Note: the PDK is modified. The flow below ran on IHP SG13G2 with a modified .lib file, in which the cells' delays, pin capacitances and power were randomly rescaled. The results are therefore not those of the original IHP SG13G2. The other PDK files (.lef, .gds, wire RC) are unchanged.

File: src/rtl/save_pkg.sv
// Shared types and default widths for the SAVE write engine.
package save_pkg;
  typedef enum logic [2:0] {
    ST_IDLE,
    ST_CMD,
    ST_DATA,
    ST_WRESP,
    ST_DONE
  } state_e;

  localparam int BID_W_D       = 6;
  localparam int ADDR_W_D      = 12;
  localparam int OFFSET_W_D    = 4;
  localparam int LINE_SIZE_W_D = 12;
  localparam int ALL_SIZE_W_D  = 16;
  localparam int DDR_ADDR_W_D  = 32;
  localparam int DATA_W_D      = 128;
endpackage

File: src/rtl/save_skid_fifo.sv
// Two-entry FIFO between the bank read port and the DDR write-data channel.
module save_skid_fifo #(
  parameter int DATA_W = 128
) (
  input  logic              clk,
  input  logic              rst,
  input  logic              in_valid_i,
  output logic              in_ready_o,
  input  logic [DATA_W-1:0] in_data_i,
  output logic              out_valid_o,
  input  logic              out_ready_i,
  output logic [DATA_W-1:0] out_data_o,
  output logic [1:0]        count_o
);
  logic [DATA_W-1:0] mem0_q, mem1_q;
  logic [1:0]        cnt_q;
  logic              push, pop, to_slot1;

  assign out_valid_o = (cnt_q != 2'd0);
  assign in_ready_o  = (cnt_q != 2'd2) || out_ready_i;
  assign out_data_o  = mem0_q;
  assign count_o     = cnt_q;
  assign push        = in_valid_i && in_ready_o;
  assign pop         = out_valid_o && out_ready_i;
  // Entry 0 is always the head; a push lands behind whatever survives the pop.
  assign to_slot1    = (cnt_q == 2'd2) || ((cnt_q == 2'd1) && !pop);

  always_ff @(posedge clk or posedge rst) begin
    if (rst) begin
      mem0_q <= '0;
      mem1_q <= '0;
      cnt_q  <= '0;
    end else begin
      if (pop) mem0_q <= mem1_q;
      if (push) begin
        if (to_slot1) mem1_q <= in_data_i;
        else          mem0_q <= in_data_i;
      end
      cnt_q <= cnt_q + 2'(push) - 2'(pop);
    end
  end
endmodule

File: src/rtl/save_wr_engine.sv
// SAVE back end: walks the latched descriptor line by line, streaming bank
// words into one DDR burst per line, and pulses wr_done once every burst is acked.
module save_wr_engine
  import save_pkg::*;
#(
  parameter int BID_W       = BID_W_D,
  parameter int ADDR_W      = ADDR_W_D,
  parameter int OFFSET_W    = OFFSET_W_D,
  parameter int LINE_SIZE_W = LINE_SIZE_W_D,
  parameter int ALL_SIZE_W  = ALL_SIZE_W_D,
  parameter int DDR_ADDR_W  = DDR_ADDR_W_D,
  parameter int DATA_W      = DATA_W_D
) (
  input  logic                   clk,
  input  logic                   rst,
  input  logic                   start,
  input  logic                   zero_ddr_step,
  input  logic [BID_W-1:0]       reg_wr_bank_id,
  input  logic [ADDR_W-1:0]      reg_wr_bank_addr,
  input  logic [ADDR_W-1:0]      reg_wr_bank_step,
  input  logic [OFFSET_W-1:0]    reg_wr_bank_offset,
  input  logic [LINE_SIZE_W-1:0] reg_wr_line_size,
  input  logic [ALL_SIZE_W-1:0]  reg_wr_total_size,
  input  logic [ALL_SIZE_W-1:0]  reg_wr_ddr_step,
  input  logic [DDR_ADDR_W-1:0]  reg_wr_ddr_addr,
  output logic                   wr_done,
  output logic                   bank_rd_en,
  output logic [BID_W-1:0]       bank_rd_id,
  output logic [ADDR_W-1:0]      bank_rd_addr,
  output logic [OFFSET_W-1:0]    bank_rd_offset,
  input  logic [DATA_W-1:0]      bank_rd_data,
  output logic                   ddr_cmd_valid,
  input  logic                   ddr_cmd_ready,
  output logic [DDR_ADDR_W-1:0]  ddr_cmd_addr,
  output logic [LINE_SIZE_W-1:0] ddr_cmd_len,
  output logic                   ddr_wdata_valid,
  input  logic                   ddr_wdata_ready,
  output logic [DATA_W-1:0]      ddr_wdata,
  output logic                   ddr_wdata_last,
  input  logic                   ddr_resp
);
  state_e                 state_q, state_d;
  logic [BID_W-1:0]       id_q;
  logic [OFFSET_W-1:0]    offset_q;
  logic                   zstep_q;
  logic [ADDR_W-1:0]      bank_step_q, bank_base_q;
  logic [LINE_SIZE_W-1:0] line_size_q, line_len_q, rd_idx_q, wr_idx_q, cur_len;
  logic [ALL_SIZE_W-1:0]  ddr_step_q, remaining_q, rem_after, lines_q, resp_cnt_q;
  logic [DDR_ADDR_W-1:0]  ddr_base_q;
  logic                   rd_inflight_q;
  logic [1:0]             fifo_cnt;
  logic [2:0]             occ;
  logic                   fifo_in_ready, cmd_fire, wr_fire, line_end, zero_job;

  assign cur_len   = (remaining_q < ALL_SIZE_W'(line_size_q)) ? LINE_SIZE_W'(remaining_q) : line_size_q;
  assign rem_after = remaining_q - ALL_SIZE_W'(line_len_q);
  assign zero_job  = (reg_wr_total_size == '0) || (reg_wr_line_size == '0);
  assign cmd_fire  = ddr_cmd_valid && ddr_cmd_ready;
  assign wr_fire   = ddr_wdata_valid && ddr_wdata_ready;
  assign line_end  = wr_fire && ddr_wdata_last;
  // Slots still claimed after this cycle's pop; keeps the FIFO from overflowing
  // while still allowing one read per cycle when the DDR side keeps up.
  assign occ       = {1'b0, fifo_cnt} - {2'b0, wr_fire} + {2'b0, rd_inflight_q};

  assign ddr_cmd_valid  = (state_q == ST_CMD);
  assign ddr_cmd_addr   = ddr_base_q;
  assign ddr_cmd_len    = (state_q == ST_CMD) ? cur_len : '0;
  assign bank_rd_en     = (state_q == ST_DATA) && (rd_idx_q != line_len_q) && (occ < 3'd2) && fifo_in_ready;
  assign bank_rd_id     = id_q;
  assign bank_rd_offset = offset_q;
  assign bank_rd_addr   = bank_base_q + ADDR_W'(rd_idx_q);
  assign ddr_wdata_last = ddr_wdata_valid && (wr_idx_q == line_len_q - LINE_SIZE_W'(1));
  assign wr_done        = (state_q == ST_DONE);

  save_skid_fifo #(.DATA_W(DATA_W)) u_fifo (
    .clk        (clk),
    .rst        (rst),
    .in_valid_i (rd_inflight_q),
    .in_ready_o (fifo_in_ready),
    .in_data_i  (bank_rd_data),
    .out_valid_o(ddr_wdata_valid),
    .out_ready_i(ddr_wdata_ready),
    .out_data_o (ddr_wdata),
    .count_o    (fifo_cnt)
  );

  always_comb begin
    state_d = state_q;
    case (state_q)
      ST_IDLE:  if (start) state_d = zero_job ? ST_WRESP : ST_CMD;
      ST_CMD:   if (ddr_cmd_ready) state_d = ST_DATA;
      ST_DATA:  if (line_end) state_d = (rem_after == '0) ? ST_WRESP : ST_CMD;
      ST_WRESP: if (resp_cnt_q + ALL_SIZE_W'(ddr_resp) == lines_q) state_d = ST_DONE;
      ST_DONE:  state_d = ST_IDLE;
      default:  state_d = ST_IDLE;
    endcase
  end

  always_ff @(posedge clk or posedge rst) begin
    if (rst) begin
      state_q       <= ST_IDLE;
      id_q          <= '0;
      offset_q      <= '0;
      zstep_q       <= 1'b0;
      bank_step_q   <= '0;
      bank_base_q   <= '0;
      line_size_q   <= '0;
      line_len_q    <= '0;
      rd_idx_q      <= '0;
      wr_idx_q      <= '0;
      ddr_step_q    <= '0;
      ddr_base_q    <= '0;
      remaining_q   <= '0;
      lines_q       <= '0;
      resp_cnt_q    <= '0;
      rd_inflight_q <= 1'b0;
    end else begin
      state_q       <= state_d;
      rd_inflight_q <= bank_rd_en;
      if (state_q == ST_IDLE) begin
        if (start) begin
          id_q        <= reg_wr_bank_id;
          offset_q    <= reg_wr_bank_offset;
          zstep_q     <= zero_ddr_step;
          bank_step_q <= reg_wr_bank_step;
          bank_base_q <= reg_wr_bank_addr;
          line_size_q <= reg_wr_line_size;
          ddr_step_q  <= reg_wr_ddr_step;
          ddr_base_q  <= reg_wr_ddr_addr;
          remaining_q <= reg_wr_total_size;
          lines_q     <= '0;
          resp_cnt_q  <= '0;
        end
      end else if (ddr_resp) begin
        resp_cnt_q <= resp_cnt_q + 1'b1;
      end
      if (cmd_fire) begin
        line_len_q <= cur_len;
        rd_idx_q   <= '0;
        wr_idx_q   <= '0;
        lines_q    <= lines_q + 1'b1;
      end
      if (bank_rd_en) rd_idx_q <= rd_idx_q + 1'b1;
      if (wr_fire)    wr_idx_q <= wr_idx_q + 1'b1;
      if (line_end) begin
        remaining_q <= rem_after;
        bank_base_q <= bank_base_q + bank_step_q;
        ddr_base_q  <= zstep_q ? ddr_base_q + DDR_ADDR_W'(line_len_q)
                               : ddr_base_q + DDR_ADDR_W'(ddr_step_q);
      end
    end
  end
endmodule

File: config.mk
export PLATFORM = ihp-sg13g2
export DESIGN_NAME = save_wr_engine
export DESIGN_NICKNAME = d
export VERILOG_FILES = /design/src/rtl/save_pkg.sv /design/src/rtl/save_skid_fifo.sv /design/src/rtl/save_wr_engine.sv
export SDC_FILE = /design/constraint.sdc
export NUM_CORES = 1
export LEC_CHECK = 0
export BUFFER_PORTS_ARGS = -buffer_cell sg13g2_buf_2
export CORE_MARGIN = 35
export CORE_UTILIZATION = 50
export CTS_BUF_LIST = sg13g2_buf_2
export DETAILED_ROUTE_END_ITERATION = 6
export LIB_FILES = /design/modified/sg13g2_stdcell_typ_1p20V_25C.lib
export PLACE_DENSITY = 0.75
export SLEW_MARGIN = 20
export SYNTH_ARGS = -nofsm -noshare
export SYNTH_HDL_FRONTEND = slang
export SYNTH_HIERARCHICAL = 1
export SYNTH_SLANG_ARGS = --single-unit
File: constraint.sdc
create_clock -name clk -period 11.6 [get_ports clk]
set_input_delay 1.74 -clock clk [delete_from_list [all_inputs] [get_ports clk]]
set_output_delay 1.74 -clock clk [all_outputs]
set_load 0.01 [all_outputs]
File: ihp-sg13g2_excerpts/config.mk
# From ihp-sg13g2/config.mk (excerpt)
# A value set with ?= is a default, which the design's own settings replace.
export DONT_USE_CELLS += \
sg13g2_lgcp_1 \
sg13g2_sighold \
sg13g2_slgcp_1 \
sg13g2_dfrbp_2
export CORE_MARGIN ?= 17.5
export PLACE_DENSITY ?= 0.65
export MIN_ROUTING_LAYER    ?= Metal2
export MAX_ROUTING_LAYER    ?= Metal5
File: ihp-sg13g2_excerpts/tech.lef
# From ihp-sg13g2/lef/sg13g2_tech.lef (excerpt)
LAYER Metal1
  TYPE ROUTING ;
  DIRECTION HORIZONTAL ;
  PITCH 0.42 ;
  WIDTH 0.16 ;
END Metal1
LAYER Metal2
  TYPE ROUTING ;
  DIRECTION VERTICAL ;
  PITCH 0.48 ;
  WIDTH 0.20 ;
END Metal2
LAYER Metal3
  TYPE ROUTING ;
  DIRECTION HORIZONTAL ;
  PITCH 0.42 ;
  WIDTH 0.20 ;
END Metal3
LAYER Metal4
  TYPE ROUTING ;
  DIRECTION VERTICAL ;
  PITCH 0.48 ;
  WIDTH 0.20 ;
END Metal4
LAYER Metal5
  TYPE ROUTING ;
  DIRECTION HORIZONTAL ;
  PITCH 0.42 ;
  WIDTH 0.20 ;
END Metal5
# From ihp-sg13g2/lef/sg13g2_stdcell.lef (excerpt)
SITE CoreSite
  CLASS CORE ;
  SIZE 0.48 BY 3.78 ;
END CoreSite
File: ihp-sg13g2_excerpts/setRC.tcl
# From ihp-sg13g2/setRC.tcl (excerpt)
# kohm/um and pF/um, for estimates until the routed wires are extracted.
set_layer_rc -layer Metal2 -resistance 2.53519E-03 -capacitance 1.69121E-04
set_layer_rc -layer Metal3 -resistance 1.54329E-03 -capacitance 1.82832E-04
set_layer_rc -layer Metal4 -resistance 6.31424E-04 -capacitance 1.66454E-04
set_layer_rc -layer Metal5 -resistance 6.84051E-04 -capacitance 8.57431E-05
set_wire_rc -signal -resistance 2.07259E-03 -capacitance 1.73072E-04
set_wire_rc -clock -resistance 2.48603E-03 -capacitance 1.44812E-04
File: ihp-sg13g2_excerpts/modified/cells.lib
/* Modified .lib (not the original IHP SG13G2 values) */
/* An excerpt, not the whole library; the values are the modified ones that the flow read. Cells:
   for some kinds of gate, the type with the most instances after synthesis of the first run. It
   also covers part of the worst setup path after layout of the first run. Delay tables are given
   for some arcs of that path, cut to the rows and columns near its slews and loads. Where several
   tables fit an arc's edges, the slowest sets its delay; tables that set no delay on this path are
   left out. Further tables are examples, with their first few index points only. Everything else is
   left out. */
/* /design/modified/sg13g2_stdcell_typ_1p20V_25C.lib (modified) */
library (sg13g2_stdcell_typ_1p20V_25C) {
  delay_model : table_lookup;
  capacitive_load_unit (1,pf);
  leakage_power_unit : "1pW";
  time_unit : "1ns";
  voltage_unit : "1V";
  input_threshold_pct_fall : 50;
  input_threshold_pct_rise : 50;
  nom_voltage : 1.2;
  output_threshold_pct_fall : 50;
  output_threshold_pct_rise : 50;
  slew_lower_threshold_pct_fall : 20;
  slew_lower_threshold_pct_rise : 20;
  slew_upper_threshold_pct_fall : 80;
  slew_upper_threshold_pct_rise : 80;
  power_lut_template (POWER_7x7ds1) {
    variable_1 : input_transition_time;
    variable_2 : total_output_net_capacitance;
  }
  lu_table_template (TIMING_DELAY_7x7ds1) {
    variable_1 : input_net_transition;
    variable_2 : total_output_net_capacitance;
  }
  power_lut_template (passive_POWER_7x1ds1) {
    variable_1 : input_transition_time;
  }
  cell (sg13g2_a21oi_1) {
    area : 9.072;
    cell_leakage_power : 211.782;
    pin (Y) {
      direction : "output";
      function : "!((A1*A2)+B1)";
      max_capacitance : 0.3;
    }
    pin (A1) {
      direction : "input";
      capacitance : 0.00352629;
    }
    pin (A2) {
      direction : "input";
      capacitance : 0.0035679;
    }
    pin (B1) {
      direction : "input";
      capacitance : 0.0033676;
    }
  }
  cell (sg13g2_a22oi_1) {
    area : 10.8486;
    pin (Y) {
      direction : "output";
      function : "!((A1*A2)+(B1*B2))";
      max_capacitance : 0.3;
      timing () {
        related_pin : "B1";
        timing_sense : negative_unate;
        timing_type : combinational;
        when : "(A1 * !A2)";
        cell_rise (TIMING_DELAY_7x7ds1) {
          index_1 ("0.0966, 0.174");
          index_2 ("0.001, 0.0234, 0.039");
          values ( \
            "0.173435, 0.445949, 0.6251", \
            "0.214737, 0.514075, 0.694671" \
          );
        }
      }
    }
    pin (A1) {
      direction : "input";
      capacitance : 0.00363122;
    }
    pin (A2) {
      direction : "input";
      capacitance : 0.00362196;
    }
    pin (B1) {
      direction : "input";
      capacitance : 0.00355431;
    }
    pin (B2) {
      direction : "input";
      capacitance : 0.00352801;
    }
  }
  cell (sg13g2_and2_1) {
    area : 9.072;
    cell_leakage_power : 174.765;
    pin (X) {
      direction : "output";
      function : "(A*B)";
      max_capacitance : 0.3;
      timing () {
        related_pin : "A";
        timing_sense : positive_unate;
        timing_type : combinational;
        cell_rise (TIMING_DELAY_7x7ds1) {
          index_1 ("0.0186, 0.0966");
          index_2 ("0.001, 0.0234");
          values ( \
            "0.0987833, 0.201272", \
            "0.146746, 0.250685" \
          );
        }
      }
    }
    pin (A) {
      direction : "input";
      capacitance : 0.0022883;
    }
    pin (B) {
      direction : "input";
      capacitance : 0.00228251;
    }
  }
  cell (sg13g2_buf_1) {
    area : 7.2576;
    cell_leakage_power : 132.38;
    pin (X) {
      direction : "output";
      function : "A";
      max_capacitance : 0.3;
    }
    pin (A) {
      direction : "input";
      capacitance : 0.00242183;
    }
  }
  cell (sg13g2_buf_2) {
    area : 9.072;
    pin (X) {
      direction : "output";
      function : "A";
      max_capacitance : 0.6;
      timing () {
        related_pin : "A";
        timing_sense : positive_unate;
        timing_type : combinational;
        cell_rise (TIMING_DELAY_7x7ds1) {
          index_1 ("0.174, 0.3294");
          index_2 ("0.001, 0.0468");
          values ( \
            "0.162472, 0.262792", \
            "0.210853, 0.317009" \
          );
        }
      }
    }
    pin (A) {
      direction : "input";
      capacitance : 0.00280261;
    }
  }
  cell (sg13g2_dfrbpq_1) {
    area : 48.9888;
    cell_leakage_power : 750.459;
    pin (Q) {
      direction : "output";
      function : "IQ";
      max_capacitance : 0.3;
      timing () {
        related_pin : "CLK";
        timing_sense : non_unate;
        timing_type : rising_edge;
        cell_fall (TIMING_DELAY_7x7ds1) {
          index_1 ("0.0186, 0.0966");
          index_2 ("0.0234, 0.039");
          values ( \
            "0.363865, 0.424092", \
            "0.429524, 0.489989" \
          );
        }
      }
    }
    pin (CLK) {
      direction : "input";
      capacitance : 0.00312974;
      internal_power () {
        rise_power (passive_POWER_7x1ds1) {
          index_1 ("0.0186, 0.0966");
          values ( \
            "0.00983165, 0.00948784" \
          );
        }
      }
    }
    pin (D) {
      direction : "input";
      capacitance : 0.00160417;
    }
    pin (RESET_B) {
      direction : "input";
      capacitance : 0.00574793;
    }
    ff (IQ,IQN) {
      clear : "RESET_B'";
      clocked_on : "CLK";
      next_state : "D";
    }
  }
  cell (sg13g2_inv_1) {
    area : 5.4432;
    cell_leakage_power : 100.175;
    pin (Y) {
      direction : "output";
      function : "!(A)";
      max_capacitance : 0.3;
      timing () {
        related_pin : "A";
        timing_sense : negative_unate;
        timing_type : combinational;
        cell_rise (TIMING_DELAY_7x7ds1) {
          index_1 ("0.0186, 0.0966");
          index_2 ("0.001, 0.0234");
          values ( \
            "0.0287906, 0.118856", \
            "0.0557668, 0.178331" \
          );
        }
      }
    }
    pin (A) {
      direction : "input";
      capacitance : 0.00332624;
    }
  }
  cell (sg13g2_mux2_1) {
    area : 18.144;
    cell_leakage_power : 569.043;
    pin (X) {
      direction : "output";
      function : "(!S*A0)+(S*A1)";
      max_capacitance : 0.3;
      timing () {
        related_pin : "A0";
        timing_sense : positive_unate;
        timing_type : combinational;
        cell_rise (TIMING_DELAY_7x7ds1) {
          index_1 ("0.0186, 0.0966, 0.174");
          index_2 ("0.001, 0.0234");
          values ( \
            "0.0956479, 0.181146", \
            "0.138643, 0.224544", \
            "0.167901, 0.254883" \
          );
        }
      }
      internal_power () {
        related_pin : "S";
        rise_power (POWER_7x7ds1) {
          index_1 ("0.0186, 0.0966");
          index_2 ("0.001, 0.0234, 0.039");
          values ( \
            "0.00916754, 0.00955194, 0.00957972", \
            "0.00907528, 0.0094402, 0.00949918" \
          );
        }
      }
    }
    pin (A0) {
      direction : "input";
      capacitance : 0.00258591;
    }
    pin (A1) {
      direction : "input";
      capacitance : 0.00268269;
    }
    pin (S) {
      direction : "input";
      capacitance : 0.00469679;
    }
  }
  cell (sg13g2_nand2_1) {
    area : 7.2576;
    cell_leakage_power : 169.803;
    pin (Y) {
      direction : "output";
      function : "!(A*B)";
      max_capacitance : 0.3;
      timing () {
        related_pin : "A";
        timing_sense : negative_unate;
        timing_type : combinational;
        cell_rise (TIMING_DELAY_7x7ds1) {
          index_1 ("0.0186, 0.0966, 0.174");
          index_2 ("0.001, 0.0234");
          values ( \
            "0.0268072, 0.102495", \
            "0.0515726, 0.152825", \
            "0.0639316, 0.192703" \
          );
        }
      }
    }
    pin (A) {
      direction : "input";
      capacitance : 0.00282821;
    }
    pin (B) {
      direction : "input";
      capacitance : 0.00291856;
    }
  }
  cell (sg13g2_nor2_1) {
    area : 7.2576;
    cell_leakage_power : 131.848;
    pin (Y) {
      direction : "output";
      function : "!(A+B)";
      max_capacitance : 0.3;
    }
    pin (A) {
      direction : "input";
      capacitance : 0.00252376;
    }
    pin (B) {
      direction : "input";
      capacitance : 0.00242282;
    }
  }
  cell (sg13g2_nor4_1) {
    area : 10.8864;
    pin (Y) {
      direction : "output";
      function : "!(A+B+C+D)";
      max_capacitance : 0.3;
      timing () {
        related_pin : "B";
        timing_sense : negative_unate;
        timing_type : combinational;
        cell_rise (TIMING_DELAY_7x7ds1) {
          index_1 ("0.174, 0.3294");
          index_2 ("0.001, 0.0234, 0.039");
          values ( \
            "0.18641, 0.518635, 0.743391", \
            "0.215252, 0.567553, 0.793379" \
          );
        }
      }
    }
    pin (A) {
      direction : "input";
      capacitance : 0.002479;
    }
    pin (B) {
      direction : "input";
      capacitance : 0.00249249;
    }
    pin (C) {
      direction : "input";
      capacitance : 0.00246703;
    }
    pin (D) {
      direction : "input";
      capacitance : 0.00235105;
    }
  }
  cell (sg13g2_o21ai_1) {
    area : 9.072;
    cell_leakage_power : 293.805;
    pin (Y) {
      direction : "output";
      function : "!((A1+A2)*B1)";
      max_capacitance : 0.3;
      timing () {
        related_pin : "A2";
        timing_sense : negative_unate;
        timing_type : combinational;
        cell_fall (TIMING_DELAY_7x7ds1) {
          index_1 ("0.0966, 0.174, 0.3294, 0.6408");
          index_2 ("0.001, 0.0234");
          values ( \
            "0.0988536, 0.266611", \
            "0.118929, 0.31229", \
            "0.142677, 0.38585", \
            "0.16733, 0.496801" \
          );
        }
      }
      internal_power () {
        related_pin : "B1";
        rise_power (POWER_7x7ds1) {
          index_1 ("0.0186, 0.0966, 0.174");
          index_2 ("0.001, 0.0234");
          values ( \
            "0.00165709, 0.00215961", \
            "0.00150703, 0.00192866", \
            "0.00165211, 0.00178712" \
          );
        }
      }
    }
    pin (A1) {
      direction : "input";
      capacitance : 0.00350641;
    }
    pin (A2) {
      direction : "input";
      capacitance : 0.00347422;
    }
    pin (B1) {
      direction : "input";
      capacitance : 0.00333802;
    }
  }
  cell (sg13g2_or2_1) {
    area : 9.072;
    cell_leakage_power : 229.79;
    pin (X) {
      direction : "output";
      function : "(A+B)";
      max_capacitance : 0.3;
      timing () {
        related_pin : "A";
        timing_sense : positive_unate;
        timing_type : combinational;
        cell_rise (TIMING_DELAY_7x7ds1) {
          index_1 ("0.0186, 0.0966");
          index_2 ("0.001, 0.0234, 0.039");
          values ( \
            "0.0783497, 0.170054, 0.230426", \
            "0.130007, 0.222439, 0.282884" \
          );
        }
      }
    }
    pin (A) {
      direction : "input";
      capacitance : 0.00227125;
    }
    pin (B) {
      direction : "input";
      capacitance : 0.00211335;
    }
  }
  cell (sg13g2_xnor2_1) {
    area : 14.5152;
    cell_leakage_power : 465.493;
    pin (Y) {
      direction : "output";
      function : "!(A^B)";
      max_capacitance : 0.3;
      timing () {
        related_pin : "B";
        timing_sense : non_unate;
        timing_type : combinational;
        cell_rise (TIMING_DELAY_7x7ds1) {
          index_1 ("0.0186, 0.0966");
          index_2 ("0.001, 0.0234, 0.039");
          values ( \
            "0.0579822, 0.221658, 0.332387", \
            "0.0927901, 0.265954, 0.377039" \
          );
        }
      }
    }
    pin (A) {
      direction : "input";
      capacitance : 0.00511583;
    }
    pin (B) {
      direction : "input";
      capacitance : 0.00463036;
    }
  }
}
(results with the modified .lib)
[After elaboration in Yosys (flattened, before gate mapping)]
Cells that the tools add are included.
Storage, ports and cells
  register bits after elaboration: 441
  input bits: 245
  output and inout port bits: 199
  word-level logic and storage cells: 111
Cells by class
  $add $sub $neg: 15
  order comparisons: 2
  eq/ne operators: 14
  mux-type cells: 30
  reductions and logical operators: 31
Operators by type and width (number)
  $mux W128: 3
  $mux W16: 8
  $mux W32: 4
  $mux W12: 8
  $add A16 B1 Y16 const B: 2
  $add A32 B12 Y32: 1
  $add A32 B16 Y32: 1
  $logic_not A16 Y1: 2
  $add A12 B1 Y12 const B: 2
  $add A12 B12 Y12: 2
  $add A16 B1 Y16: 1
  $eq A16 B16 Y1: 1
  $lt A16 B12 Y1: 1
  $reduce_bool A2 Y1: 8
  $sub A16 B12 Y16: 1
  $eq A12 B12 Y1: 1
  $logic_not A12 Y1: 1
  $mux W3: 4
  $ne A12 B12 Y1: 1
  $pmux W3 S4: 1
  $sub A12 B1 Y12 const B: 1
  $reduce_and A2 Y1: 5
  $logic_and A1 B1 Y1: 9
  $ne A2 B2 Y1 const B: 4
  16 further kinds: 20

[Logic depth before layout (Yosys ltp)]
Gate-level depths: netlist of the first run.
  depth after elaboration: 8
  depth in mapped cells: 16
  mapped depth without buffers: 11

[Modules after synthesis]
Netlist of the first run, hierarchy kept.
Modules (own cells, without submodules)
  save_wr_engine: instances 1, cells an instance 1589, area an instance 22673.6 um2
  save_skid_fifo: instances 1, cells an instance 709, area an instance 20938.2 um2

[Least setup slack after synthesis of the first run]
OpenSTA, ideal clock, no wires.
  path kind: register -> output
  start point: register rd_idx_q[0]
  end point: output bank_rd_addr[11]
  arrival time: 2975 ps
  data required time: 9860 ps
  setup slack: 6885 ps
  stages on the path, launching flop included: 13
  buffers on the path: 1
  cell sequence: dfrbpq_1 > buf_1 > a22oi_1 > o21ai_1 > a21oi_1 > a221oi_1 > nor4_1 > o21ai_1 > a21o_1 > o21ai_1 > o21ai_1 > nand2_1 > xnor2_1
Between the ends
  cells in the longest elaborated chain, start to end: 1
RTL lines
  start, declared: line save_wr_engine.sv:47  | logic [LINE_SIZE_W-1:0] line_size_q, line_len_q, rd_idx_q, wr_idx_q, cur_len;
  start signal, assigned: line save_wr_engine.sv:143  | if (bank_rd_en) rd_idx_q <= rd_idx_q + 1'b1;
  $add A12 B12 Y12: line save_wr_engine.sv:71  | assign bank_rd_addr = bank_base_q + ADDR_W'(rd_idx_q);
  end, declared: line save_wr_engine.sv:29  | output logic [ADDR_W-1:0] bank_rd_addr,
Every way passes these cells.

[Worst setup path in the final report of the first run]
  start point: register bank_base_q[1]
  end point: output bank_rd_addr[11]
Between the ends
  cells in the longest elaborated chain, start to end: 1
RTL lines
  start, declared: line save_wr_engine.sv:46  | logic [ADDR_W-1:0] bank_step_q, bank_base_q;
  start signal, assigned: line save_wr_engine.sv:126  | bank_base_q <= reg_wr_bank_addr;
  start signal, assigned: line save_wr_engine.sv:147  | bank_base_q <= bank_base_q + bank_step_q;
  $add A12 B12 Y12: line save_wr_engine.sv:71
Every way passes these cells.

[Use of the excerpt's cells after synthesis of the first run]
Instances and area
  mux2_1: number 462, area 8382.5 um2
  dfrbpq_1: number 441, area 21604.1 um2
  o21ai_1: number 219, area 1986.8 um2
  nand2_1: number 133, area 965.3 um2
  buf_1: number 128, area 929.0 um2
  nor2_1: number 126, area 914.5 um2
  a21oi_1: number 104, area 943.5 um2
  inv_1: number 98, area 533.4 um2
  xnor2_1: number 72, area 1045.1 um2
  and2_1: number 44, area 399.2 um2
  nor4_1: number 32, area 348.4 um2
  a22oi_1: number 25, area 271.2 um2
  buf_2: number 18, area 163.3 um2
  or2_1: number 9, area 81.6 um2
  types not in the excerpt (25): number 387, area 5044.0 um2
  total: number 2298, area 43611.8 um2

[Worst setup path after layout of the first run, arc by arc]
With extracted wires. A load is pins plus wire; the timer also models wire resistance, so a delay can differ from the table's value at that load.
Start of the path
  path kind: register -> output
  launch clock arrival: 0.9910 ns
Arcs
  dfrbpq_1: pins CLK->Q, edges rise->fall, wire delay to the input 0.0000 ns, input slew 0.0936 ns, fanout 7, load 0.0305 pF, arc delay 0.4543 ns
  a22oi_1: pins B1->Y, edges fall->rise, wire delay to the input 0.0005 ns, input slew 0.1724 ns, fanout 5, load 0.0198 pF, arc delay 0.4652 ns
  o21ai_1: pins A2->Y, edges rise->fall, wire delay to the input 0.0002 ns, input slew 0.4160 ns, fanout 1, load 0.0050 pF, arc delay 0.1972 ns
  a21oi_1: pins A2->Y, edges fall->rise, wire delay to the input 0.0001 ns, input slew 0.1348 ns, fanout 3, load 0.0160 pF, arc delay 0.3686 ns
  a221oi_1: pins A2->Y, edges rise->fall, wire delay to the input 0.0002 ns, input slew 0.3162 ns, fanout 1, load 0.0043 pF, arc delay 0.3255 ns
  nor4_1: pins B->Y, edges fall->rise, wire delay to the input 0.0000 ns, input slew 0.2181 ns, fanout 3, load 0.0173 pF, arc delay 0.4398 ns
  o21ai_1: pins A2->Y, edges rise->fall, wire delay to the input 0.0003 ns, input slew 0.4161 ns, fanout 1, load 0.0057 pF, arc delay 0.2053 ns
  a21o_1: pins A2->X, edges fall->fall, wire delay to the input 0.0001 ns, input slew 0.1402 ns, fanout 2, load 0.0129 pF, arc delay 0.3547 ns
  o21ai_1: pins A1->Y, edges fall->rise, wire delay to the input 0.0001 ns, input slew 0.1133 ns, fanout 3, load 0.0180 pF, arc delay 0.3520 ns
  o21ai_1: pins A2->Y, edges rise->fall, wire delay to the input 0.0002 ns, input slew 0.3287 ns, fanout 1, load 0.0034 pF, arc delay 0.1686 ns
  nand2_1: pins A->Y, edges fall->rise, wire delay to the input 0.0000 ns, input slew 0.1090 ns, fanout 1, load 0.0064 pF, arc delay 0.0792 ns
  xnor2_1: pins B->Y, edges rise->rise, wire delay to the input 0.0001 ns, input slew 0.0607 ns, fanout 1, load 0.0190 pF, arc delay 0.2125 ns
  buf_2: pins A->X, edges rise->rise, wire delay to the input 0.0006 ns, input slew 0.2266 ns, fanout 1, load 0.0200 pF, arc delay 0.2212 ns
End of the path
  arrival time: 4.8378 ns
  data required time: 9.8600 ns
  setup slack: 5.0222 ns

(results with the modified .lib)
==> reports/results.ini, run 1 <==
[timing]
skew_ns = 0.0578
rsz0062_at_grt = no
max_freq_ghz = 0.152
finalCritPeriodShare = 0.567
layout_setup_ws_ns = 5.02
max_slew.worst_pin.slew_ns = 0.706
drv_slew = 0
tns_ns = 0
fin_hold_ws_ns = 0.533
drv_fanout = 1
hold_violations = 0
slew-limit-headroom = 0.718
finalCriticalPeriod_ns = 6.58
finalSetupViolCount = 0

[die]
io_pins = 444
die_w_um = 365
taps = 0
die_height_um = 365
initial_core_util = 0.508
die_area_sq_um = 133000
rows = 77
core_region_area_sq_um = 85900

[clocking]
clock_latency_ns = 0.99
cts_tree = built
cts.repair.resized = 0
h-tree-depth = 4
clock_sinks = 441
cts_setup_buffers = 0
cts_root_buf = buf_2
cts_hold_buf = 0
clockBufferDepth = 3
cts_made_buffers = 123
cts.reportedPaths.clkPinSlew_ns = 0.09

[yosys]
yosys_warnings = 4
seq_area_frac_synth = 0.495
yosysUniqueCellTypes = 39
syn_inst = 2298
synth-seq-cells = 441
avgSynthCellArea_sq_um = 19.0
synth-main-ff-cell = dfrbpq_1
synthesis.nets = 2543
synth_area_sq_um = 43600

[place]
io_buffers = 443
dp_cells = 2768
routabilityCongestion = 0.630
dp_worst_setup_slack_ns = 6.27
hpwl_mm = 87.9
dpl_cell_area_sq_um = 47000

[critical_path]
cp.arrival_ns = 4.84
r2r_cells = 14
start_kind = register
endpoint_kind = output port
path_max_fanout = 7
cp.required_ns = 9.86
crit_type = register to output port
regToRegSetupSlack_ns = 6.48
r2r_start = zstep_q
timing.rr.end = ddr_cmd_addr[26]

[run]
cap_violations = 0

[worst_hold_path]
worstHoldPathCells = 1
min_to = u_fifo/mem1_q[116]
hold_start = u_fifo/mem1_q[116]
hp-class = register to register

[grt]
grtUsagemetal4 = 0.00201
grt_pass1_wl_mm = 157
grt_overflow = 0
grt_max_degree = 17
use_metal2 = 0.241
grt_pass1_vias = 20000
use_metal3 = 0.173
antenna_found_initial = 1
grtUsageTotal = 0.102
top_usage_layer = Metal2

[route]
finalWirelength_mm = 108
postRouteAntennaNets = 0
drc = 0
viasPerCell = 6.60
wl_per_cell_um = 36.6
firstDrtPassIters = 5
drt_iter0_drc = 1217
num_vias = 19600

[layout]
design_area_sq_um = 48500
fillers = 4536
finalNonFillerCells = 2961
synthToLayoutAreaGrowth_pct = 11.2
n_antenna_cell = 0
nets = 3138
drive_above_1_share = 0.202

[power]
peakVddDrop_v = 0.000839
p_per_area_nw_per_um2 = 55.7
leakagePower_nw = 4630

[status]
status = complete, but fails checks
violations = max-fanout violations

==> flip-flops by register name, summed over array words and instances, names as in the netlist <==
register           count
resp_cnt_q            16
bank_base_q           12
rd_inflight_q          1
wr_idx_q              12
lines_q               16
bank_rd_id             6
u_fifo/out_data_o    128
line_len_q            12
u_fifo/mem1_q        128
u_fifo/count_o         2
bank_step_q           12
rd_idx_q              12
state_q                3
remaining_q           16
zstep_q                1
ddr_cmd_addr          32
line_size_q           12
bank_rd_offset         4
ddr_step_q            16
==> layer usage <==
| layer | up-vias | share of wire | wire length [um] |
|---|---|---|---|
| Metal3 | 613 | 0.47 | 51100 |
| Metal5 | - | 0.00086 | 93 |
| Metal4 | 20 | 0.037 | 3980 |
| Metal2 | 9315 | 0.49 | 53100 |
| Metal1 | 9608 | - | - |
==> worst max-delay path: stages, from the launching register on <==
cell and delay, ns:
dfrbpq_1 0.45, a22oi_1 0.47, o21ai_1 0.20, a21oi_1 0.37
a221oi_1 0.33, nor4_1 0.44, o21ai_1 0.21, a21o_1 0.35
o21ai_1 0.35, o21ai_1 0.17, nand2_1 0.08, xnor2_1 0.21
buf_2 0.22
==> report_power, final <==
part           internal [W]  total [W]  switching [W]
combinational     0.0000741   0.000142      0.0000677
clock              0.000312   0.000740       0.000424
sequential          0.00180    0.00182      0.0000156
==> cell usage after synthesis (10+ instances only) <==
cell type / number / area, sq um
nor2_1: 126 / 914
xor2_1: 49 / 711
a21o_1: 18 / 229
mux2_1: 462 / 8380
a21oi_1: 104 / 943
a22oi_1: 25 / 271
a221oi_1: 31 / 450
nand3b_1: 10 / 127
buf_8: 20 / 472
buf_2: 18 / 163
dfrbpq_1: 441 / 21600
xnor2_1: 72 / 1050
inv_1: 98 / 533
buf_16: 13 / 590
nand2b_1: 34 / 308
nor4_1: 32 / 348
nand3_1: 92 / 835
nor2b_1: 28 / 254
and2_1: 44 / 399
nand4_1: 18 / 196
o21ai_1: 219 / 1990
and3_1: 15 / 191
buf_1: 128 / 929
nor3_1: 32 / 290
nand2_1: 133 / 965
==> cell usage in the layout (no fill, tap or decap), types with 31 or more instances in the layout <==
| master | Yosys | final |
|---|---|---|
| dfrbpq_1 | 441 | 441 |
| mux2_1 | 462 | 462 |
| a221oi_1 | 31 | 31 |
| inv_1 | 98 | 150 |
| nor4_1 | 32 | 32 |
| nand2b_1 | 34 | 34 |
| and2_1 | 44 | 44 |
| nand2_1 | 133 | 133 |
| nand3_1 | 92 | 92 |
| a21oi_1 | 104 | 104 |
| buf_1 | 128 | 208 |
| xnor2_1 | 72 | 72 |
| o21ai_1 | 219 | 219 |
| buf_2 | 18 | 572 |
| nor2_1 | 126 | 126 |
| xor2_1 | 49 | 49 |
| nor3_1 | 32 | 32 |
==> area by class of cell <==
type	instances	area (sq um)	share of cell area
sequential	441	21600	0.445
clock inverter	64	370	0.00763
multi-input combinational	1578	19300	0.398
inverter	98	533	0.0110
timing repair buffer	651	5530	0.114
clock buffer	129	1170	0.0241
==> worst max-delay path by stage <==
stage,start,to,cells past startpoint
global placement,bank_base_q[1],bank_rd_addr[11],12
global route,bank_base_q[1],bank_rd_addr[11],12
finish,bank_base_q[1],bank_rd_addr[11],12
CTS,bank_base_q[1],bank_rd_addr[11],12
floorplan,rst,u_fifo/count_o[0],1
detailed placement,bank_base_q[1],bank_rd_addr[11],12
==> through the flow <==
step           utilization  total power, W
2_1_floorplan            -         0.00195
3_3_place_gp         0.547         0.00200
3_5_place_dp         0.547         0.00201
4_1_cts              0.564         0.00270
5_1_grt              0.564         0.00278
6_report             0.564         0.00270
==> cell families (layout without fill, tap and decap cells) <==
logic type | Yosys count | in the layout | share of synthesized area
simple gates | 593 | 593 | 0.119
mux | 465 | 465 | 0.194
flops | 441 | 441 | 0.495
compound gates | 399 | 399 | 0.0896
buf+inv | 279 | 942 | 0.0623
xor+xnor | 121 | 121 | 0.0403
Note: power is estimated with default switching activity, not from simulation.
==> run 2: changes to the inputs <==
clock period = 6.65 ns   (was 11.6 ns; I/O delays follow)
(results with the modified .lib)
==> run 2 against run 1 <==
The run still ends with max-fanout violations unresolved; total power increased by 74%; combinational power increased by 76%; critical path depth unchanged; worst setup slack got worse by 4.2 ns; global-route usage decreased by 0.062 points; register-to-register slack got worse by 5.1 ns; cell count increased by 0.44%; largest power group unchanged.
==> reports/results.ini, run 2 (synthesized netlist as in run 1, its figures left out) <==
[route]
num_vias = 19400  ; -0.80%
drc = 0  ; unchanged
postRouteAntennaNets = 0  ; unchanged
firstDrtPassIters = 5  ; unchanged
drt_iter0_drc = 1271  ; +4.4%
finalWirelength_mm = 108  ; -0.11%
viasPerCell = 6.52  ; -1.2%
wl_per_cell_um = 36.4  ; -0.54%

[timing]
skew_ns = 0.0659  ; +0.00810 ns
finalSetupViolCount = 0  ; unchanged
slew-limit-headroom = 0.692  ; -0.0260
fin_hold_ws_ns = 0.277  ; -0.256 ns
drv_fanout = 1  ; unchanged
max_freq_ghz = 0.172
drv_slew = 0  ; unchanged
hold_violations = 0  ; unchanged
finalCriticalPeriod_ns = 5.83
tns_ns = 0  ; unchanged
finalCritPeriodShare = 0.876
max_slew.worst_pin.slew_ns = 0.771  ; +0.0652 ns
rsz0062_at_grt = no

[grt]
antenna_found_initial = 1  ; unchanged
grt_overflow = 0  ; unchanged
grt_pass1_vias = 19900  ; -0.43%
grt_pass1_wl_mm = 155  ; -0.75%
grtUsageTotal = 0.102  ; -0.000618
grt_max_degree = 17  ; unchanged

[die]
die_height_um = 365  ; unchanged
core_region_area_sq_um = 85900  ; unchanged
taps = 0  ; unchanged
die_area_sq_um = 133000  ; unchanged
io_pins = 444  ; unchanged
die_w_um = 365  ; unchanged
initial_core_util = 0.508  ; unchanged
rows = 77  ; unchanged

[clocking]
cts.repair.resized = 0  ; unchanged
cts_made_buffers = 123  ; unchanged
clock_sinks = 441  ; unchanged
cts.reportedPaths.clkPinSlew_ns = 0.09  ; about the same
clock_latency_ns = 0.98  ; about the same
cts_tree = built
cts_hold_buf = 0  ; unchanged
h-tree-depth = 4  ; unchanged
cts_setup_buffers = 0  ; unchanged
cts_root_buf = buf_2
clockBufferDepth = 3  ; unchanged

[layout]
nets = 3152  ; +0.45%
multi_input_area_sq_um = 19300  ; unchanged
seqCellArea_sq_um = 21600  ; unchanged
layout_common_cells = 573 x buf_2, 462 x mux2_1, 441 x dfrbpq_1
utilization = 0.565  ; +0.00104
fillers = 4497  ; -0.86%
final_common_cell = buf_2
synthToLayoutAreaGrowth_pct = 11.4
finalNonFillerCells = 2974  ; +0.44%
n_antenna_cell = 0  ; unchanged
drive_above_1_share = 0.199  ; -0.00223

[place]
hpwl_mm = 87.8  ; -0.13%
io_buffers = 443  ; unchanged
dp_cells = 2782  ; +0.51%
routabilityCongestion = 0.638  ; +1.2%

[power]
p_per_area_nw_per_um2 = 96.8  ; +74%
leakagePower_nw = 4630  ; +0.14%
peakVddDrop_v = 0.00149  ; +77%

[critical_path]
crit_type = register to output port
cp.required_ns = 5.65  ; -4.21 ns
path_max_fanout = 7  ; unchanged
endpoint_kind = output port
start_kind = register
r2r_cells = 12  ; -2
cp.arrival_ns = 4.83  ; about the same

[status]
violations = max-fanout violations
status = complete, but fails checks

[worst_hold_path]
worstHoldPathCells = 2  ; +1
hp-class = primary input to register

[run]
cap_violations = 0  ; unchanged

## run 2: cell count changes in the layout (fill, tap and decap cells not counted), sizes merged
cell and change:
buf +14, inv -1
## run 2: path summary, 6_finish.rpt
kind	from	endpoint	slack, ns
worst max-delay path	bank_base_q[1]	bank_rd_addr[11]	0.82
worst min-delay path	reg_wr_bank_step[4]	bank_step_q[4]	0.28
worst max register to register	zstep_q	ddr_cmd_addr[30]	1.34
worst min register to register	u_fifo/mem1_q[117]	u_fifo/mem1_q[117]	0.54
max in group asynchronous	rst	u_fifo/out_data_o[73]	4.16
min in group asynchronous	rst	u_fifo/out_data_o[27]	0.54
## run 2: critical path: stages (launching register included)
cell	delay [ns]
dfrbpq_1	0.45
a22oi_1	0.48
o21ai_1	0.20
a21oi_1	0.38
a221oi_1	0.34
nor4_1	0.43
o21ai_1	0.21
a21o_1	0.40
o21ai_1	0.38
o21ai_1	0.19
nand2_1	0.08
xnor2_1	0.12
buf_2	0.18
## run 2: final cells by class
cell class / instances / share of cell area
inverter: 98 / 0.0111
timing repair buffer: 665 / 0.116
multi-input combinational: 1578 / 0.397
sequential: 441 / 0.445
clock inverter: 63 / 0.00724
clock buffer: 129 / 0.0241
## run 2: metrics by stage
stage / setup WS, ns / cell area, sq um / total power [W]
after floorplan: 1.40 / 43600 / 0.00337
after global placement: 1.77 / 47100 / 0.00349
after detailed placement: 1.62 / 47100 / 0.00350
after CTS: 0.843 / 48600 / 0.00470
after global routing: 0.327 / 48600 / 0.00484
final: 0.823 / 48600 / 0.00470
## run 2: where the power goes
part	switching (W)	internal [W]	total, W
Sequential	0.0000271	0.00315	0.00317
Clock	0.000736	0.000541	0.00128
Combinational	0.000119	0.000130	0.000250
## run 2: layer usage
layer,track usage,wire (um),up-vias
Metal5,0.000486,310,-
Metal4,0.00164,3390,15
Metal1,-,-,9632
Metal2,0.237,53000,9158
Metal3,0.174,51400,594
==> run 3: changes to the inputs <==
REMOVE_ABC_BUFFERS = 1   (was not set)
(results with the modified .lib)
==> run 3 against run 2 <==
The run still ends with max-fanout violations unresolved; die area stayed put; maximum frequency is 2.3% higher; wire length hardly changed; sequential power hardly changed; clock-buffer cell count stayed put; worst hold slack worse by 0.035 ns; global-route usage hardly changed; clock skew hardly changed; largest power group unchanged.
==> reports/results.ini, run 3 (synthesized netlist as in run 1, its figures left out) <==
[route]
drc = 0  ; unchanged
firstDrtPassIters = 7  ; +2
postRouteAntennaNets = 0  ; unchanged
num_vias = 19600  ; +1.1%
drt_iter0_drc = 1310  ; +3.1%
wl_per_cell_um = 36.4  ; about the same
viasPerCell = 6.59  ; +1.1%
finalWirelength_mm = 108  ; about the same

[critical_path]
endpoint_kind = output port
start_kind = register
crit_type = register to output port
cp.arrival_ns = 4.70  ; -0.13 ns
r2r_start = zstep_q
path_max_fanout = 8  ; +1
cp.required_ns = 5.65  ; about the same
critPathLaunch = remaining_q[4]

[grt]
grt_overflow = 0  ; unchanged
grtUsageTotal = 0.102  ; -0.000119
antenna_found_initial = 1  ; unchanged
grt_pass1_wl_mm = 156  ; +0.45%
grt_max_degree = 17  ; unchanged
grt_pass1_vias = 19900  ; -0.010%

[power]
p_per_area_nw_per_um2 = 97.1  ; +0.31%
peakVddDrop_v = 0.00233  ; +57%
leakagePower_nw = 4630  ; about the same

[timing]
rsz0062_at_grt = no
max_slew.worst_pin.slew_ns = 0.892  ; +0.121 ns
tns_ns = 0  ; unchanged
hold_violations = 0  ; unchanged
skew_ns = 0.0656  ; -0.000286 ns
slew-limit-headroom = 0.644  ; -0.0483
finalCritPeriodShare = 0.857  ; -0.0193
fin_hold_ws_ns = 0.242  ; -0.0354 ns
drv_slew = 0  ; unchanged
drv_fanout = 1  ; unchanged
max_freq_ghz = 0.175  ; +2.3%
finalCriticalPeriod_ns = 5.70  ; -0.128 ns
finalSetupViolCount = 0  ; unchanged

[clocking]
cts_hold_buf = 0  ; unchanged
cts_root_buf = buf_2
clockBufferDepth = 3  ; unchanged
clock_sinks = 441  ; unchanged
cts.repair.resized = 0  ; unchanged
cts.reportedPaths.clkPinSlew_ns = 0.10  ; about the same
clock_latency_ns = 0.98  ; about the same
h-tree-depth = 4  ; unchanged
cts_setup_buffers = 0  ; unchanged
cts_tree = built
cts_made_buffers = 126  ; +2.4%

[die]
initial_core_util = 0.508  ; unchanged
io_pins = 444  ; unchanged
rows = 77  ; unchanged
die_w_um = 365  ; unchanged
core_region_area_sq_um = 85900  ; unchanged
die_area_sq_um = 133000  ; unchanged
taps = 0  ; unchanged
die_height_um = 365  ; unchanged

[layout]
utilization = 0.566  ; about the same
seqCellArea_sq_um = 21600  ; unchanged
drive_above_1_share = 0.201  ; +0.00161
n_antenna_cell = 0  ; unchanged
synthToLayoutAreaGrowth_pct = 11.4  ; about the same
nets = 3150  ; -0.063%
fillers = 4503  ; +0.13%
final_common_cell = buf_2
multi_input_area_sq_um = 19300  ; unchanged
layout_common_cells = 573 x buf_2, 462 x mux2_1, 441 x dfrbpq_1

[worst_hold_path]
hold_start = reg_wr_bank_step[3]
hp-class = primary input to register

[place]
io_buffers = 443  ; unchanged
routabilityCongestion = 0.626  ; -1.9%
hpwl_mm = 88.2  ; +0.46%

[status]
violations = max-fanout violations
status = complete, but fails checks

[run]
cap_violations = 0  ; unchanged

## run 3: changes by cell type in the layout (fill, tap and decap cells not counted), sizes merged
cell  previous run  this run
buf            794       789
inv            161       167
## run 3: critical path, stage by stage (launching register included)
cell and delay (ns):
dfrbpq_1 0.42, inv_1 0.30, a22oi_1 0.35, nand4_1 0.15, nand3_1 0.22, a221oi_1 0.38, nor4_1 0.20, nor4_1 0.57
buf_1 0.41, nand2_1 0.12, o21ai_1 0.22, and2_1 0.26, buf_2 0.14
## run 3: final cells by class
| cell class | instances | share of cell area |
|---|---|---|
| timing repair buffer | 660 | 0.115 |
| clock buffer | 129 | 0.0241 |
| clock inverter | 69 | 0.00840 |
| inverter | 98 | 0.0110 |
| sequential | 441 | 0.444 |
| multi-input combinational | 1578 | 0.397 |
## run 3: power by group
group | internal [W] | switching (W)
Clock | 0.000549 | 0.000746
Sequential | 0.00315 | 0.0000254
Combinational | 0.000130 | 0.000120
Total | 0.00383 | 0.000891
## run 3: final timing paths
kind                       cells after the start            endpoint  slack, ns
max                                           12      ddr_cmd_len[3]       0.95
min                                            3      bank_step_q[3]       0.24
max reg2reg                                   11    ddr_cmd_addr[30]       1.61
min reg2reg                                    1   u_fifo/mem1_q[46]       0.54
max in group asynchronous                      6  u_fifo/mem1_q[118]       4.04
min in group asynchronous                      3       line_len_q[2]       0.89
## run 3: stage by stage
stage / instances / cell area, sq um / worst slack, ns / total power (W)
CTS: 2975 / 48600 / 0.965 / 0.00472
finish: 2975 / 48600 / 0.952 / 0.00472
detailed placement: 2777 / 47000 / 1.81 / 0.00350
global route: 2975 / 48600 / 0.411 / 0.00485
floorplan: 2117 / 41400 / -2.48 / 0.00340
global placement: 2777 / 47000 / 2.07 / 0.00349
## run 3: per-layer routing
| metal | vias to the layer above | global-route usage | wire (um) |
|---|---|---|---|
| Metal2 | 9293 | 0.232 | 51300 |
| Metal4 | 16 | 0.00252 | 4240 |
| Metal1 | 9620 | - | - |
| Metal3 | 690 | 0.177 | 52500 |
| Metal5 | - | 0.000383 | 201 |
